### config.mk
export PLATFORM = ihp-sg13g2
export DESIGN_NAME = fifo_stream_reader
export DESIGN_NICKNAME = d
export VERILOG_FILES = /design/src/rtl/fifo_stream_reader.sv
export SDC_FILE = /design/constraint.sdc
export NUM_CORES = 1
export LEC_CHECK = 0
export ABC_CLOCK_PERIOD_IN_PS = 1800
export BUFFER_PORTS_ARGS = -buffer_cell sg13g2_buf_2
export CAP_MARGIN = 10
export CELL_PAD_IN_SITES_DETAIL_PLACEMENT = 1
export CELL_PAD_IN_SITES_GLOBAL_PLACEMENT = 2
export CORE_ASPECT_RATIO = 0.9
export CORE_MARGIN = 30
export CORE_UTILIZATION = 39
export CTS_CLUSTER_DIAMETER = 120
export DETAILED_ROUTE_END_ITERATION = 10
export HOLD_SLACK_MARGIN = 0.08
export PLACE_DENSITY = 0.87
export SYNTH_ARGS = -nofsm -noshare
export SYNTH_HDL_FRONTEND = slang
export SYNTH_SLANG_ARGS = --single-unit
### constraint.sdc
create_clock -name clk -period 1.8 [get_ports clk]
set_clock_uncertainty 0.15 [all_clocks]
set_input_delay 0.09 -clock clk [delete_from_list [all_inputs] [get_ports clk]]
set_output_delay 0.09 -clock clk [all_outputs]
set_load 0.1 [all_outputs]
### src/rtl/fifo_stream_reader.sv
// Read-side drain engine: issues FIFO reads, absorbs the one-cycle read
// latency and re-presents the words on a valid/ready stream.
module fifo_stream_reader #(
  parameter int unsigned FIFO_width  = 32,
  parameter int unsigned COUNT_width = 16
) (
  input  logic                   clk,
  input  logic                   reset,
  input  logic                   enable,
  output logic                   fifoReadEnable,
  input  logic [FIFO_width-1:0]  fifoDataOut,
  input  logic                   fifoEmpty,
  output logic [FIFO_width-1:0]  outData,
  output logic                   outValid,
  input  logic                   outReady,
  output logic [COUNT_width-1:0] wordsRead,
  output logic                   busy
);

  localparam int unsigned OCC_W = 2;

  logic [OCC_W-1:0]       occ_q;
  logic                   in_flight_q;
  logic [FIFO_width-1:0]  buf0_q;
  logic [FIFO_width-1:0]  buf1_q;
  logic [COUNT_width-1:0] words_q;

  logic                   pop_c;
  logic [OCC_W-1:0]       fill_c;

  // Stream handshake and read issue; a pop frees a slot in the same cycle
  always_comb begin
    pop_c          = (occ_q != OCC_W'(0)) && outReady;
    fill_c         = occ_q + OCC_W'(in_flight_q);
    fifoReadEnable = reset && enable && !fifoEmpty &&
                     ((fill_c < OCC_W'(2)) || pop_c);
  end

  assign outValid  = (occ_q != OCC_W'(0));
  assign outData   = buf0_q;
  assign wordsRead = words_q;
  assign busy      = (occ_q != OCC_W'(0)) || in_flight_q;

  // Skid buffer, in-flight tracking and pop counter
  always_ff @(posedge clk or negedge reset) begin
    if (!reset) begin
      occ_q       <= '0;
      in_flight_q <= 1'b0;
      buf0_q      <= '0;
      buf1_q      <= '0;
      words_q     <= '0;
    end else begin
      in_flight_q <= fifoReadEnable;
      if (pop_c) begin
        words_q <= words_q + COUNT_width'(1);
      end
      case ({in_flight_q, pop_c})
        2'b10: begin
          if (occ_q == OCC_W'(0)) begin
            buf0_q <= fifoDataOut;
          end else begin
            buf1_q <= fifoDataOut;
          end
          occ_q <= occ_q + OCC_W'(1);
        end
        2'b01: begin
          buf0_q <= buf1_q;
          occ_q  <= occ_q - OCC_W'(1);
        end
        2'b11: begin
          // Occupancy unchanged: new word lands behind the surviving one
          if (occ_q == OCC_W'(1)) begin
            buf0_q <= fifoDataOut;
          end else begin
            buf0_q <= buf1_q;
            buf1_q <= fifoDataOut;
          end
        end
        default: ;
      endcase
    end
  end

endmodule

### ihp-sg13g2_excerpts/config.mk
# From ihp-sg13g2/config.mk (excerpt)
# The design's config.mk overrides what is set with ?=.
export DONT_USE_CELLS += \
sg13g2_lgcp_1 \
sg13g2_sighold \
sg13g2_slgcp_1 \
sg13g2_dfrbp_2
export MIN_ROUTING_LAYER    ?= Metal2
export MAX_ROUTING_LAYER    ?= Metal5
### ihp-sg13g2_excerpts/tech.lef
# From ihp-sg13g2/lef/sg13g2_tech.lef (excerpt)
LAYER Metal2
  TYPE ROUTING ;
  DIRECTION VERTICAL ;
  PITCH 0.48 ;
  WIDTH 0.20 ;
END Metal2
LAYER Metal3
  TYPE ROUTING ;
  DIRECTION HORIZONTAL ;
  PITCH 0.42 ;
  WIDTH 0.20 ;
END Metal3
LAYER Metal4
  TYPE ROUTING ;
  DIRECTION VERTICAL ;
  PITCH 0.48 ;
  WIDTH 0.20 ;
END Metal4
LAYER Metal5
  TYPE ROUTING ;
  DIRECTION HORIZONTAL ;
  PITCH 0.42 ;
  WIDTH 0.20 ;
END Metal5
# From ihp-sg13g2/lef/sg13g2_stdcell.lef (excerpt)
SITE CoreSite
  CLASS CORE ;
  SIZE 0.48 BY 3.78 ;
END CoreSite
### ihp-sg13g2_excerpts/setRC.tcl
# From ihp-sg13g2/setRC.tcl (excerpt)
# kohm/um and pF/um, for estimates until the routed wires are extracted.
set_layer_rc -layer Metal2 -resistance 2.53519E-03 -capacitance 1.69121E-04
set_layer_rc -layer Metal3 -resistance 1.54329E-03 -capacitance 1.82832E-04
set_layer_rc -layer Metal4 -resistance 6.31424E-04 -capacitance 1.66454E-04
set_layer_rc -layer Metal5 -resistance 6.84051E-04 -capacitance 8.57431E-05
set_wire_rc -signal -resistance 2.07259E-03 -capacitance 1.73072E-04
set_wire_rc -clock -resistance 2.48603E-03 -capacitance 1.44812E-04
### ihp-sg13g2_excerpts/cells.lib
/* Parts of the Liberty data used for synthesis and timing (excerpt, values as in the source).
   Cells: for some kinds of gate, the type with the most total area after synthesis of run 1. It
   also covers part of the worst setup path after synthesis of run 1. Some of that path's arcs have
   their delay table, in full. Everything else is left out. */
/* ihp-sg13g2/lib/sg13g2_stdcell_typ_1p20V_25C.lib */
library (sg13g2_stdcell_typ_1p20V_25C) {
  delay_model : table_lookup;
  capacitive_load_unit (1,pf);
  leakage_power_unit : "1pW";
  time_unit : "1ns";
  voltage_unit : "1V";
  input_threshold_pct_fall : 50;
  input_threshold_pct_rise : 50;
  nom_temperature : 25;
  nom_voltage : 1.2;
  output_threshold_pct_fall : 50;
  output_threshold_pct_rise : 50;
  slew_lower_threshold_pct_fall : 20;
  slew_lower_threshold_pct_rise : 20;
  slew_upper_threshold_pct_fall : 80;
  slew_upper_threshold_pct_rise : 80;
  operating_conditions (sg13g2_stdcell_typ_1p20V_25C) {
    process : 1;
    temperature : 25;
    voltage : 1.2;
  }
  lu_table_template (TIMING_DELAY_7x7ds1) {
    variable_1 : input_net_transition;
    variable_2 : total_output_net_capacitance;
  }
  cell (sg13g2_buf_1) {
    area : 7.2576;
    cell_leakage_power : 110.317;
    pin (X) {
      direction : "output";
      function : "A";
    }
    pin (A) {
      direction : "input";
      capacitance : 0.00226339;
    }
  }
  cell (sg13g2_dfrbpq_1) {
    area : 48.9888;
    cell_leakage_power : 510.516;
    pin (Q) {
      direction : "output";
      function : "IQ";
    }
    pin (CLK) {
      direction : "input";
      capacitance : 0.00276968;
    }
    pin (D) {
      direction : "input";
      capacitance : 0.00141962;
    }
    pin (RESET_B) {
      direction : "input";
      capacitance : 0.00508666;
    }
    ff (IQ,IQN) {
      clear : "RESET_B'";
      clocked_on : "CLK";
      next_state : "D";
    }
  }
  cell (sg13g2_mux2_1) {
    area : 18.144;
    cell_leakage_power : 246.339;
    pin (X) {
      direction : "output";
      function : "(!S*A0)+(S*A1)";
    }
    pin (A0) {
      direction : "input";
      capacitance : 0.00278055;
    }
    pin (A1) {
      direction : "input";
      capacitance : 0.00288461;
    }
    pin (S) {
      direction : "input";
      capacitance : 0.00505031;
    }
  }
  cell (sg13g2_nand2_1) {
    area : 7.2576;
    cell_leakage_power : 81.2456;
    pin (Y) {
      direction : "output";
      function : "!(A*B)";
    }
    pin (A) {
      direction : "input";
      capacitance : 0.00288593;
    }
    pin (B) {
      direction : "input";
      capacitance : 0.00297812;
    }
  }
  cell (sg13g2_nand4_1) {
    area : 10.8864;
    pin (Y) {
      direction : "output";
      function : "!(A*B*C*D)";
      timing () {
        related_pin : "D";
        timing_sense : negative_unate;
        timing_type : combinational;
        cell_fall (TIMING_DELAY_7x7ds1) {
          index_1 ("0.0186, 0.0966, 0.174, 0.3294, 0.6408, 1.263, 2.5074");
          index_2 ("0.001, 0.0234, 0.039, 0.0648, 0.108, 0.18, 0.3");
          values ( \
            "0.0829563, 0.26089, 0.383439, 0.585524, 0.924268, 1.4886, 2.429", \
            "0.108794, 0.289985, 0.412895, 0.615797, 0.954387, 1.51909, 2.45905", \
            "0.1265, 0.313436, 0.436884, 0.639755, 0.978807, 1.54337, 2.48389", \
            "0.15249, 0.354015, 0.480567, 0.684932, 1.02435, 1.58912, 2.53059", \
            "0.187634, 0.422377, 0.557601, 0.77073, 1.11463, 1.68012, 2.62139", \
            "0.228723, 0.531543, 0.685669, 0.918641, 1.28188, 1.86062, 2.80524", \
            "0.284925, 0.693449, 0.885356, 1.15815, 1.56272, 2.18255, 3.1595" \
          );
        }
      }
    }
    pin (A) {
      direction : "input";
      capacitance : 0.00287103;
    }
    pin (B) {
      direction : "input";
      capacitance : 0.00301034;
    }
    pin (C) {
      direction : "input";
      capacitance : 0.00302907;
    }
    pin (D) {
      direction : "input";
      capacitance : 0.00299934;
    }
  }
  cell (sg13g2_nor4_2) {
    area : 21.7728;
    pin (Y) {
      direction : "output";
      function : "!(A+B+C+D)";
      timing () {
        related_pin : "C";
        timing_sense : negative_unate;
        timing_type : combinational;
        cell_rise (TIMING_DELAY_7x7ds1) {
          index_1 ("0.0186, 0.0966, 0.174, 0.3294, 0.6408, 1.263, 2.5074");
          index_2 ("0.001, 0.0468, 0.078, 0.1296, 0.216, 0.36, 0.6");
          values ( \
            "0.0914896, 0.366506, 0.550948, 0.855455, 1.36546, 2.2153, 3.6316", \
            "0.115165, 0.392629, 0.577629, 0.883228, 1.39341, 2.24354, 3.6603", \
            "0.13108, 0.416917, 0.602156, 0.908036, 1.41844, 2.26848, 3.6865", \
            "0.153907, 0.466131, 0.653109, 0.959166, 1.47017, 2.32141, 3.73868", \
            "0.184139, 0.555214, 0.753106, 1.06475, 1.57717, 2.42881, 3.84633", \
            "0.230443, 0.693614, 0.92144, 1.25852, 1.78741, 2.64101, 4.05772", \
            "0.308915, 0.898428, 1.17894, 1.57503, 2.16212, 3.05847, 4.48963" \
          );
        }
      }
    }
    pin (A) {
      direction : "input";
      capacitance : 0.00575888;
    }
    pin (B) {
      direction : "input";
      capacitance : 0.00571716;
    }
    pin (C) {
      direction : "input";
      capacitance : 0.00567206;
    }
    pin (D) {
      direction : "input";
      capacitance : 0.00553397;
    }
  }
  cell (sg13g2_xnor2_1) {
    area : 14.5152;
    cell_leakage_power : 194.767;
    pin (Y) {
      direction : "output";
      function : "!(A^B)";
    }
    pin (A) {
      direction : "input";
      capacitance : 0.00562179;
    }
    pin (B) {
      direction : "input";
      capacitance : 0.00508831;
    }
  }
}
Yosys cells after proc, flatten, opt, wreduce, memory -nomap -nowiden
Index checks and enable logic that the tools add are counted.
{ "totals": {"reg_bits": 83, "in_bits": 37, "out_inout_bits": 51, "word_cells": 38} }
{ "classes": {"addsub": 4, "order_cmp": 1, "n_eq_ne": 7, "mux": 7, "n_reduce_logical": 14} }
{ "op_table": {"columns": ["cell", "n"], "rows": [
  ["$mux W32", 4],
  ["$pmux W32 S3", 1],
  ["$pmux W32 S2", 1],
  ["$add A16 B1 Y16 const B", 1],
  ["$ne A2 B2 Y1 const B", 3],
  ["$reduce_bool A2 Y1", 3],
  ["$eq A2 B1 Y1 const B", 2],
  ["$eq A2 B2 Y1 const B", 2],
  ["$logic_and A1 B1 Y1", 4],
  ["$pmux W2 S2", 1],
  ["$reduce_and A3 Y1", 1],
  ["$reduce_bool A3 Y1", 1],
  ["$add A2 B1 Y2", 1],
  ["$add A2 B1 Y2 const B", 1],
  ["$logic_not A2 Y1", 1],
  ["$logic_or A1 B1 Y1", 2],
  ["$lt A2 B2 Y1 const B", 1],
  ["$reduce_and A2 Y1", 1],
  ["$sub A2 B1 Y2 const B", 1],
  ["$logic_not A1 Y1", 1]
]} }

Depth between registers and ports, before layout
Gate-level depths: netlist of run 1.
{ "depth": {"ltp_word": 5, "ltp_mapped": 7, "mapped_depth_nobuf": 4} }

Least setup slack after synthesis of run 1
Ideal clock, no wire load.
{ "synth_path": {"kind": "flip-flop to flip-flop", "start": "reg words_q[2] (netlist: wordsRead[2])", "end": "reg words_q[10] (netlist: wordsRead[10])", "arrival_time_ns": 1.281, "slack_ns": 0.231, "stages_incl_launch_ff": 5, "cell_sequence": "dfrbpq_1 -> nand3_1 -> nor4_2 -> nand4_1 -> xnor2_1"} }
{ "synth_via": {"elab_chain_len": 1} }
{ "synth_lines": {"columns": ["item", "line", "text"], "rows": [
  ["from (decl)", "26", "logic [COUNT_width-1:0] words_q;"],
  ["from (signal assigned)", "55", "words_q <= words_q + COUNT_width'(1);"],
  ["$add A16 B1 Y16", "55", null]
]} }
Every way passes these cells.
A chain may end at the register's enable or synchronous reset.

Final worst setup path of run 1
{ "layout_path": {"start": "in reset", "end": "out fifoReadEnable"} }
{ "layout_via": {"elab_chain_len": 3} }
{ "layout_lines": {"columns": ["item", "line", "text"], "rows": [
  ["from (decl)", "8", "input logic reset,"],
  ["$logic_and A1 B1 Y1 (3 in series)", "35", "fifoReadEnable = reset && enable && !fifoEmpty &&"],
  ["to (decl)", "10", "output logic fifoReadEnable,"]
]} }
Every way passes these cells.

The excerpt's cells in the synthesized netlist of run 1
{ "synth_cells_by_type": {"columns": ["cell_type", "n", "area_um2"], "rows": [
  ["dfrbpq_1", 83, 4066.1],
  ["mux2_1", 96, 1741.8],
  ["xnor2_1", 13, 188.7],
  ["nand2_1", 10, 72.6],
  ["buf_1", 9, 65.3],
  ["nand4_1", 3, 32.7],
  ["nor4_2", 1, 21.8],
  ["other types (14)", 40, 411.9],
  ["all cells", 255, 6600.8]
]} }

Cell delays on the worst setup path before layout of run 1
Ideal clock, no wire load.
{ "synth_path_start": {"kind": "flip-flop to flip-flop", "launch_clock_arrival_ns": 0.0000} }
{ "synth_arcs": {"columns": ["cell_type", "pins", "edges", "in_slew_ns", "load_pF", "arc_delay_ns"], "rows": [
  ["dfrbpq_1", "CLK -> Q", "rise -> rise", 0.0000, 0.1142, 0.4643],
  ["nand3_1", "A -> Y", "rise -> fall", 0.4671, 0.0085, 0.1988],
  ["nor4_2", "C -> Y", "fall -> rise", 0.1618, 0.0299, 0.3082],
  ["nand4_1", "D -> Y", "rise -> fall", 0.3128, 0.0051, 0.1860],
  ["xnor2_1", "B -> Y", "fall -> fall", 0.1614, 0.0014, 0.1232]
]} }
{ "synth_capture": {"arrival_time_ns": 1.2805, "required_ns": 1.5120, "slack_ns": 0.2314} }

==> results of run 1 <==
[critical path, cell delays in order]
cell           delay, ns
dlygate4sd3_1       0.34
buf_2               0.14
nand3b_1            0.10
dlygate4sd3_1       0.39
a21oi_1             0.10
buf_2               0.24
[registers in the layout (all words and copies together) (netlist names)]
register	count
wordsRead	16
in_flight_q	1
buf1_q	32
occ_q	2
outData	32
[per-stage QoR]
stage          power [mW]  cells  hold WS [ns]  instance area (µm²)
6_report             6.37    428         0.133                 8580
5_1_grt              6.60    428         0.146                 8580
4_1_cts              6.45    428         0.134                 8580
3_5_place_dp         5.20    361         0.119                 7510
3_3_place_gp         5.16    361         0.110                 7510
2_1_floorplan        4.74    255        0.0370                 6600
[routing by layer]
metal | wire length (µm) | GRT usage [%] | part of all wire (%)
Metal5 | 0 | 0 | 0
Metal4 | 30 | 0 | 0.21
Metal3 | 6010 | 8.30 | 43
Metal2 | 7960 | 13.5 | 57
[power groups by stage]
stage	registers (mW)	logic (mW)	clock network, mW
6_report	3.36	1.83	1.19
5_1_grt	3.41	1.92	1.28
4_1_cts	3.37	1.86	1.22
3_5_place_dp	3.39	1.81	0
3_3_place_gp	3.37	1.79	0
2_1_floorplan	4.33	0.413	0
[layout make-up]
| class | count | share of cell area (%) |
|---|---|---|
| sequential | 83 | 47.4 |
| multi-input combinational | 154 | 27.6 |
| timing repair buffer | 156 | 19.3 |
| clock buffer | 17 | 4.57 |
| clock inverter | 13 | 0.825 |
| inverter | 5 | 0.317 |
[final timing paths]
check | start | to | slack, ns | depth (start not counted)
max | reset | fifoReadEnable | 0.15 | 6
max reg2reg | occ_q[0] | wordsRead[9] | 0.32 | 5
max in group asynchronous | reset | buf1_q[11] | 0.73 | 5
min reg2reg | wordsRead[15] | wordsRead[15] | 0.13 | 1
min | wordsRead[15] | wordsRead[15] | 0.13 | 1
min in group asynchronous | reset | wordsRead[8] | 0.22 | 2
[cell usage in the layout (no fill, tap or decap), types with 5 or more instances in the layout]
cell	instances
xnor2_1	13
xor2_1	5
o21ai_1	6
buf_2	98
mux2_1	96
buf_8	16
buf_1	20
nand3_1	6
nor2_1	5
dfrbpq_1	83
inv_1	18
dlygate4sd3_1	37
nand2_1	10
[cell families after synthesis]
logic type,count (synthesis)
xor gates and xnor gates,18
DFF,83
buffers and inverters,18
AOI/OAI and AO/OA,8
muxes,96
and+or+nand+nor,32
==> flow_metrics.env, run 1 <==
export IMPL_io_buffers=87
export IMPL_drtIter0Drc=79
export IMPL_yosys_area_share_xor_xnor_pct=3.96
export IMPL_finalCriticalPeriod_ns=1.65
export IMPL_ys_types=21
export IMPL_diodes=0
export IMPL_ios=88
export IMPL_syn_avg_cell_area_um2=25.9
export IMPL_netlist_area_leader_share_pct=61.6
export IMPL_synthTopCellsByArea="dfrbpq_1 (62%), mux2_1 (26%), xnor2_1 (2.9%)"
export IMPL_fp_dieArea_um2=36200
export IMPL_switching_share_pct=31.1
export IMPL_syn_num_nets=292
export IMPL_antenna_left=0
export IMPL_cts_resized=0
export IMPL_yosysMostFrequentCell="mux2_1"
export IMPL_grt_usage_pct=5.31
export IMPL_hold_violations=0
export IMPL_worst_pin_slew_ns=0.457
export IMPL_cts_sinks=83
export IMPL_numCtsBuffers=17
export IMPL_synth_warnings=1
export IMPL_place_hpwl_mm=10.7
export IMPL_clk_pin_slew_ns=0.03
export IMPL_finalSetupTns_ns=0
export IMPL_synth_comb_area_leader="multiplexers"
export IMPL_path_class="in2out"
export IMPL_synth_seq_cells=83
export IMPL_rows=32
export IMPL_outcome="finished with violations"
export IMPL_nWellTaps=0
export IMPL_multi_input_area_um2=2370
export IMPL_worstSkewPairLatency_ns=0.34
export IMPL_synthesis_area_um2=6600
export IMPL_grt_pass1_wl_mm=21.2
export IMPL_ir_drop_uv=5640
export IMPL_p_sw_mw=1.98
export IMPL_cts_hold_buffers=37
export IMPL_fillers=1010
export IMPL_seq_area_um2=4070
export IMPL_power_frac_seq_pct=52.7
export IMPL_ys_top_cells_by_count="mux2_1 (96), dfrbpq_1 (83), xnor2_1 (13), nand2_1 (10), buf_1 (9)"
export IMPL_synthFlopType="dfrbpq_1"
export IMPL_start_util_pct=39.9
export IMPL_comb_power_share_pct=28.7
export IMPL_startpoint_type="input pin"
export IMPL_crit_path_end_kind="output pin"
export IMPL_violations="max-fanout violations"
export IMPL_grt_max_degree=17
export IMPL_drtPass1Iterations=4
export IMPL_cts_tree="done"
export IMPL_drv_fanout=1
export IMPL_period_share_pct=91.5
export IMPL_post_route_util_pct=51.8
export IMPL_critPathArrivalTime_ns=1.41
export IMPL_synthCells=255
export IMPL_core_area_um2=16500
export IMPL_num_vias=2449
export IMPL_grt_pass1_vias=2909
export IMPL_required_ns=1.56
export IMPL_p_leak_nw=529
export IMPL_routedWlPerCell_um=32.7
export IMPL_chipWidth_um=197
export IMPL_post_place_ws_ns=0.273
export IMPL_p_per_area_nw_per_um2=743
export IMPL_cts_setup_buffers=0
export IMPL_synth_compound_area_share_pct=1.10
export IMPL_grt_overflow=0
export IMPL_slew_headroom_pct=81.8
export IMPL_vias_per_cell=5.72
export IMPL_synth_mux_area_share_pct=26.4
export IMPL_max_freq_ghz=0.607
export IMPL_die_h_um=183
export IMPL_crit_fanout=7
export IMPL_drv_slew=0
export IMPL_cts_root_buf="buf_4"
export IMPL_fin_ws_ns=0.154
export IMPL_ys_seq_area_share_pct=61.6
export IMPL_p_int_mw=4.39
export IMPL_rsz0062_at_grt="no"
export IMPL_drc=0
export IMPL_clockPowerShare_pct=18.7
export IMPL_grt_antenna_before_repair=0
export IMPL_finalSetupViolCount=0
export IMPL_yosys_area_share_simple_pct=4.45
export IMPL_synth_area_leader_cell="dfrbpq_1"
export IMPL_min_path_type="reg2reg"
export IMPL_cts_path_max_buffers=2
export IMPL_syn2layout_area_growth_pct=30.0
export IMPL_wl_mm=14.0
export IMPL_cap_viol_max_count=0
export IMPL_nets=454
export IMPL_cts_max_level=4
export IMPL_gp_congestion=0.513
export IMPL_drive_gt1_share_pct=27.3
No activity file was read; power rests on OpenSTA's default activity.
==> inputs of run 2 (changes only) <==
Settings changed: ABC_CLOCK_PERIOD_IN_PS 1800 to 1550, CORE_ASPECT_RATIO 0.9 to 1.5, SKIP_LAST_GASP set to 1.
Clock period 1.8 ns to 1.55 ns, I/O delays scaled along.
==> run 2 against run 1 <==
The flow still finishes with violations (max-fanout violations); final area rose by 5.0%; worst setup slack worse by 0.071 ns; register-to-register slack got worse by 0.16 ns.
==> flow_metrics.env, run 2 (synthesis results as in run 1) <==
export IMPL_slew_headroom_pct=86.8
export IMPL_numCtsBuffers=17
export IMPL_crit_chain="dlygate4sd3_1 > buf_2 > nand3b_1 > dlygate4sd3_1 > a21oi_1 > buf_4"
export IMPL_drtPass1Iterations=4
export IMPL_rr_worst_depth=5
export IMPL_path_class="in2out"
export IMPL_drc=0
export IMPL_syn2layout_area_growth_pct=36.5
export IMPL_ir_drop_uv=8490
export IMPL_antenna_left=0
export IMPL_period_share_pct=94.7
export IMPL_mostFrequentLayoutCell="mux2_1"
export IMPL_rows=42
export IMPL_regToRegSetupSlack_ns=0.16
export IMPL_ios=88
export IMPL_finalCriticalPeriod_ns=1.47
export IMPL_max_freq_ghz=0.682
export IMPL_fin_ws_ns=0.0828
export IMPL_path_depth=6
export IMPL_path_common_cell="dlygate4sd3_1"
export IMPL_routedWlPerCell_um=33.0
export IMPL_grt_antenna_before_repair=0
export IMPL_seq_area_um2=4070
export IMPL_rr_startpoint="occ_q[0]"
export IMPL_fillers=1009
export IMPL_finalSetupTns_ns=0
export IMPL_cts_tree="done"
export IMPL_core_area_um2=16800
export IMPL_multi_input_area_um2=2370
export IMPL_setup_worst_path_start="enable"
export IMPL_crit_fanout=2
export IMPL_cts_sinks=83
export IMPL_finalSetupViolCount=0
export IMPL_grt_overflow=0
export IMPL_fp_dieArea_um2=36500
export IMPL_crit_path_end_kind="output pin"
export IMPL_path_delay_family="buffers and inverters"
export IMPL_nWellTaps=0
export IMPL_p_per_area_nw_per_um2=926
export IMPL_required_ns=1.32
export IMPL_rsz0062_at_grt="no"
export IMPL_rr_endpoint="wordsRead[12]"
export IMPL_worstSkewPairLatency_ns=0.29
export IMPL_chipWidth_um=166
export IMPL_grt_usage_pct=5.46
export IMPL_cp_endpoint="fifoReadEnable"
export IMPL_max_stage_delay_ns=0.39
export IMPL_p_leak_nw=526
export IMPL_critPathArrivalTime_ns=1.24
export IMPL_drtIter0Drc=72
export IMPL_outcome="finished with violations"
export IMPL_drv_fanout=1
export IMPL_finalPower_mw=8.35
export IMPL_drv_slew=0
export IMPL_io_buffers=87
export IMPL_start_util_pct=39.4
export IMPL_vias_per_cell=5.57
export IMPL_cts_max_level=4
export IMPL_path_buf_inv=4
export IMPL_hold_violations=0
export IMPL_num_vias=2417
export IMPL_wl_mm=14.3
export IMPL_min_path_type="reg2reg"
export IMPL_slowest_stage="dlygate4sd3_1"
export IMPL_grt_pass1_vias=2801
export IMPL_die_h_um=219
export IMPL_cts_path_max_buffers=2
export IMPL_clk_pin_slew_ns=0.03
export IMPL_grt_pass1_wl_mm=21.4
export IMPL_nets=458
export IMPL_grt_max_degree=17
export IMPL_place_hpwl_mm=10.7
export IMPL_layout_common_cells="mux2_1 (96), buf_2 (94), dfrbpq_1 (80)"
export IMPL_drive_gt1_share_pct=27.2
export IMPL_cap_viol_max_count=0
export IMPL_startpoint_type="input pin"
export IMPL_diodes=0
export IMPL_gp_congestion=0.520
export IMPL_violations="max-fanout violations"
export IMPL_post_place_ws_ns=0.148
export IMPL_worst_pin_slew_ns=0.330
export IMPL_cts_root_buf="buf_8"
export IMPL_cts_setup_buffers=0
[run 2: cell count changes in the layout (fill, tap and decap cells not counted), sizes merged]
cell | before | now
buf | 136 | 142
[run 2: layer usage]
metal / track usage (%) / routed length (µm)
Metal2: 15.6 / 8960
Metal5: 0 / 0
Metal4: 0 / 44
Metal3: 7.26 / 5340
[run 2: area by class of cell]
| cell class | count | share of cell area (%) |
|---|---|---|
| Sequential cell | 83 | 45.2 |
| Multi-Input combinational cell | 154 | 26.3 |
| Timing Repair Buffer | 160 | 18.9 |
| Clock buffer | 19 | 8.48 |
| Clock inverter | 13 | 0.785 |
| Inverter | 5 | 0.302 |
[run 2: worst min-delay path by stage]
stage | start | to | slack (ns) | cells past startpoint
floorplan | reset | buf1_q[0] | 0.02 | 0
global route | wordsRead[3] | wordsRead[3] | 0.15 | 1
detailed placement | enable | in_flight_q | 0.11 | 3
CTS | wordsRead[3] | wordsRead[3] | 0.14 | 1
global placement | enable | in_flight_q | 0.11 | 3
finish | wordsRead[3] | wordsRead[3] | 0.14 | 1
[run 2: through the flow]
step	cell area (µm²)	util, %	cells	hold WS [ns]
5_1_grt	9010	53.7	434	0.151
3_5_place_dp	7570	45.1	365	0.107
2_1_floorplan	6610	-	255	0.0245
3_3_place_gp	7570	45.1	365	0.112
4_1_cts	9000	53.7	434	0.145
6_report	9010	53.7	434	0.140
[run 2: repair_timing]
item                       CTS  global route
hold endpoints to repair    80             0
hold buffers                37             0
setup endpoints to repair    0             1
resized for setup            0             1
[run 2: report_power, final]
| part | internal [mW] | switching (mW) | total (mW) |
|---|---|---|---|
| Combinational | 0.629 | 1.52 | 2.15 |
| Clock | 1.58 | 0.704 | 2.29 |
| Sequential | 3.69 | 0.220 | 3.91 |
==> inputs of run 3 (changes only) <==
Settings changed: ABC_CLOCK_PERIOD_IN_PS 1550 to not set, PLACE_DENSITY 0.87 to 0.91.
==> run 3 against run 2 <==
The run still ends with max-fanout violations unresolved; routed wire length decreased by 2.0%; power down 0.14%; worst setup slack got worse by 0.019 ns; final area about the same; clock power hardly changed; die area stayed put; register-to-register slack hardly changed; critical path type unchanged.
==> flow_metrics.env, run 3 (synthesis results as in run 1) <==
export IMPL_cts_path_max_buffers=2
export IMPL_cts_setup_buffers=0
export IMPL_cts_resized=0
export IMPL_drc=0
export IMPL_crit_path_end_kind="output pin"
export IMPL_post_route_util_pct=53.8
export IMPL_finalSetupViolCount=0
export IMPL_drv_slew=0
export IMPL_drtIter0Drc=112
export IMPL_fp_dieArea_um2=36500
export IMPL_chipWidth_um=166
export IMPL_grt_usage_pct=5.37
export IMPL_clockPowerShare_pct=27.4
export IMPL_grt_max_degree=17
export IMPL_cts_tree="done"
export IMPL_syn2layout_area_growth_pct=36.5
export IMPL_clk_pin_slew_ns=0.03
export IMPL_post_place_ws_ns=0.189
export IMPL_cts_sinks=83
export IMPL_rows=42
export IMPL_wl_mm=14.0
export IMPL_path_class="in2out"
export IMPL_start_util_pct=39.4
export IMPL_startpoint_type="input pin"
export IMPL_worstSkewPairLatency_ns=0.30
export IMPL_outcome="finished with violations"
export IMPL_cts_max_level=4
export IMPL_fillers=1008
export IMPL_violations="max-fanout violations"
export IMPL_finalCriticalPeriod_ns=1.49
export IMPL_cts_hold_buffers=38
export IMPL_drtPass1Iterations=4
export IMPL_numCtsBuffers=17
export IMPL_slew_headroom_pct=90.3
export IMPL_routedWlPerCell_um=32.3
export IMPL_p_int_mw=5.90
export IMPL_regToRegSetupSlack_ns=0.16
export IMPL_critPathArrivalTime_ns=1.26
export IMPL_seq_area_um2=4070
export IMPL_cts_root_buf="buf_8"
export IMPL_p_sw_mw=2.44
export IMPL_antenna_left=0
export IMPL_layout_common_cells="mux2_1 (96), buf_2 (94), dfrbpq_1 (80)"
export IMPL_wl_metal2_mm=8.65
export IMPL_die_h_um=219
export IMPL_whs_ns=0.0887
export IMPL_crit_fanout=2
export IMPL_period_share_pct=95.9
export IMPL_grt_overflow=0
export IMPL_multi_input_area_um2=2370
export IMPL_fin_ws_ns=0.0640
export IMPL_placed_area_um2=7540
export IMPL_rsz0062_at_grt="no"
export IMPL_required_ns=1.32
export IMPL_io_buffers=87
export IMPL_max_freq_ghz=0.673
export IMPL_diodes=0
export IMPL_cap_viol_max_count=0
export IMPL_mostFrequentLayoutCell="mux2_1"
export IMPL_nets=459
export IMPL_final_cell_area_um2=9010
export IMPL_switching_share_pct=29.3
export IMPL_ir_drop_uv=8790
export IMPL_grt_pass1_vias=2794
export IMPL_num_vias=2456
export IMPL_comb_power_share_pct=25.6
export IMPL_place_hpwl_mm=10.4
export IMPL_nWellTaps=0
export IMPL_vias_per_cell=5.65
export IMPL_drv_fanout=1
export IMPL_min_path_type="in2async"
export IMPL_grt_pass1_wl_mm=21.2
export IMPL_ios=88
export IMPL_wl_metal4_um=52
export IMPL_grt_antenna_before_repair=0
export IMPL_p_per_area_nw_per_um2=925
export IMPL_route_metal3_wl_mm=5.35
export IMPL_finalSetupTns_ns=0
export IMPL_core_area_um2=16800
export IMPL_worst_pin_slew_ns=0.242
export IMPL_p_leak_nw=524
export IMPL_gp_congestion=0.523
export IMPL_hold_violations=0
export IMPL_drive_gt1_share_pct=26.7
export IMPL_power_frac_seq_pct=47.0
## run 3: cell types whose count changed in the layout (fill, tap and decap cells not counted), sizes merged
cell         delta
buf             -1
dlygate4sd3     +2
## run 3: area by class of cell
| cell class | count | share of cell area [%] |
|---|---|---|
| sequential | 83 | 45.2 |
| multi-input combinational | 154 | 26.3 |
| timing repair buffer | 161 | 19.0 |
| clock buffer | 19 | 8.48 |
| clock inverter | 13 | 0.785 |
| inverter | 5 | 0.302 |
## run 3: critical path: stages
cell and delay [ns]:
dlygate4sd3_1 0.34, buf_2 0.07, nand3b_1 0.07, dlygate4sd3_1 0.39
a21oi_1 0.08, buf_2 0.23
## run 3: layer usage
layer	up-vias	share of wire [%]	track usage (%)
Metal5	-	0	0
Metal4	0	0.37	0
Metal3	9	38	7.42
Metal2	1137	62	15.0
Metal1	1310	-	-
## run 3: path summary, 6_finish.rpt
path | startpoint | endpoint | cells after the start
max in group asynchronous | reset | buf1_q[19] | 4
setup / recovery | enable | fifoReadEnable | 6
setup reg to reg | occ_q[0] | wordsRead[10] | 5
hold / removal | reset | outData[8] | 2
hold reg to reg | wordsRead[15] | wordsRead[15] | 1
min in group clk | wordsRead[15] | wordsRead[15] | 1
## run 3: metrics by stage
step,total power [mW],instances
after floorplan,5.51,255
after global placement,5.99,364
after detailed placement,6.03,364
after CTS,8.39,434
after global routing,8.61,435
final,8.34,435
## run 3: power by group through the flow
stage                     sequential, mW  clock (mW)  combinational, mW
after floorplan                     5.03           0              0.479
after global placement              3.92           0               2.07
after detailed placement            3.94           0               2.09
after CTS                           3.92        2.32               2.16
after global routing                3.97        2.40               2.24
final                               3.91        2.28               2.14
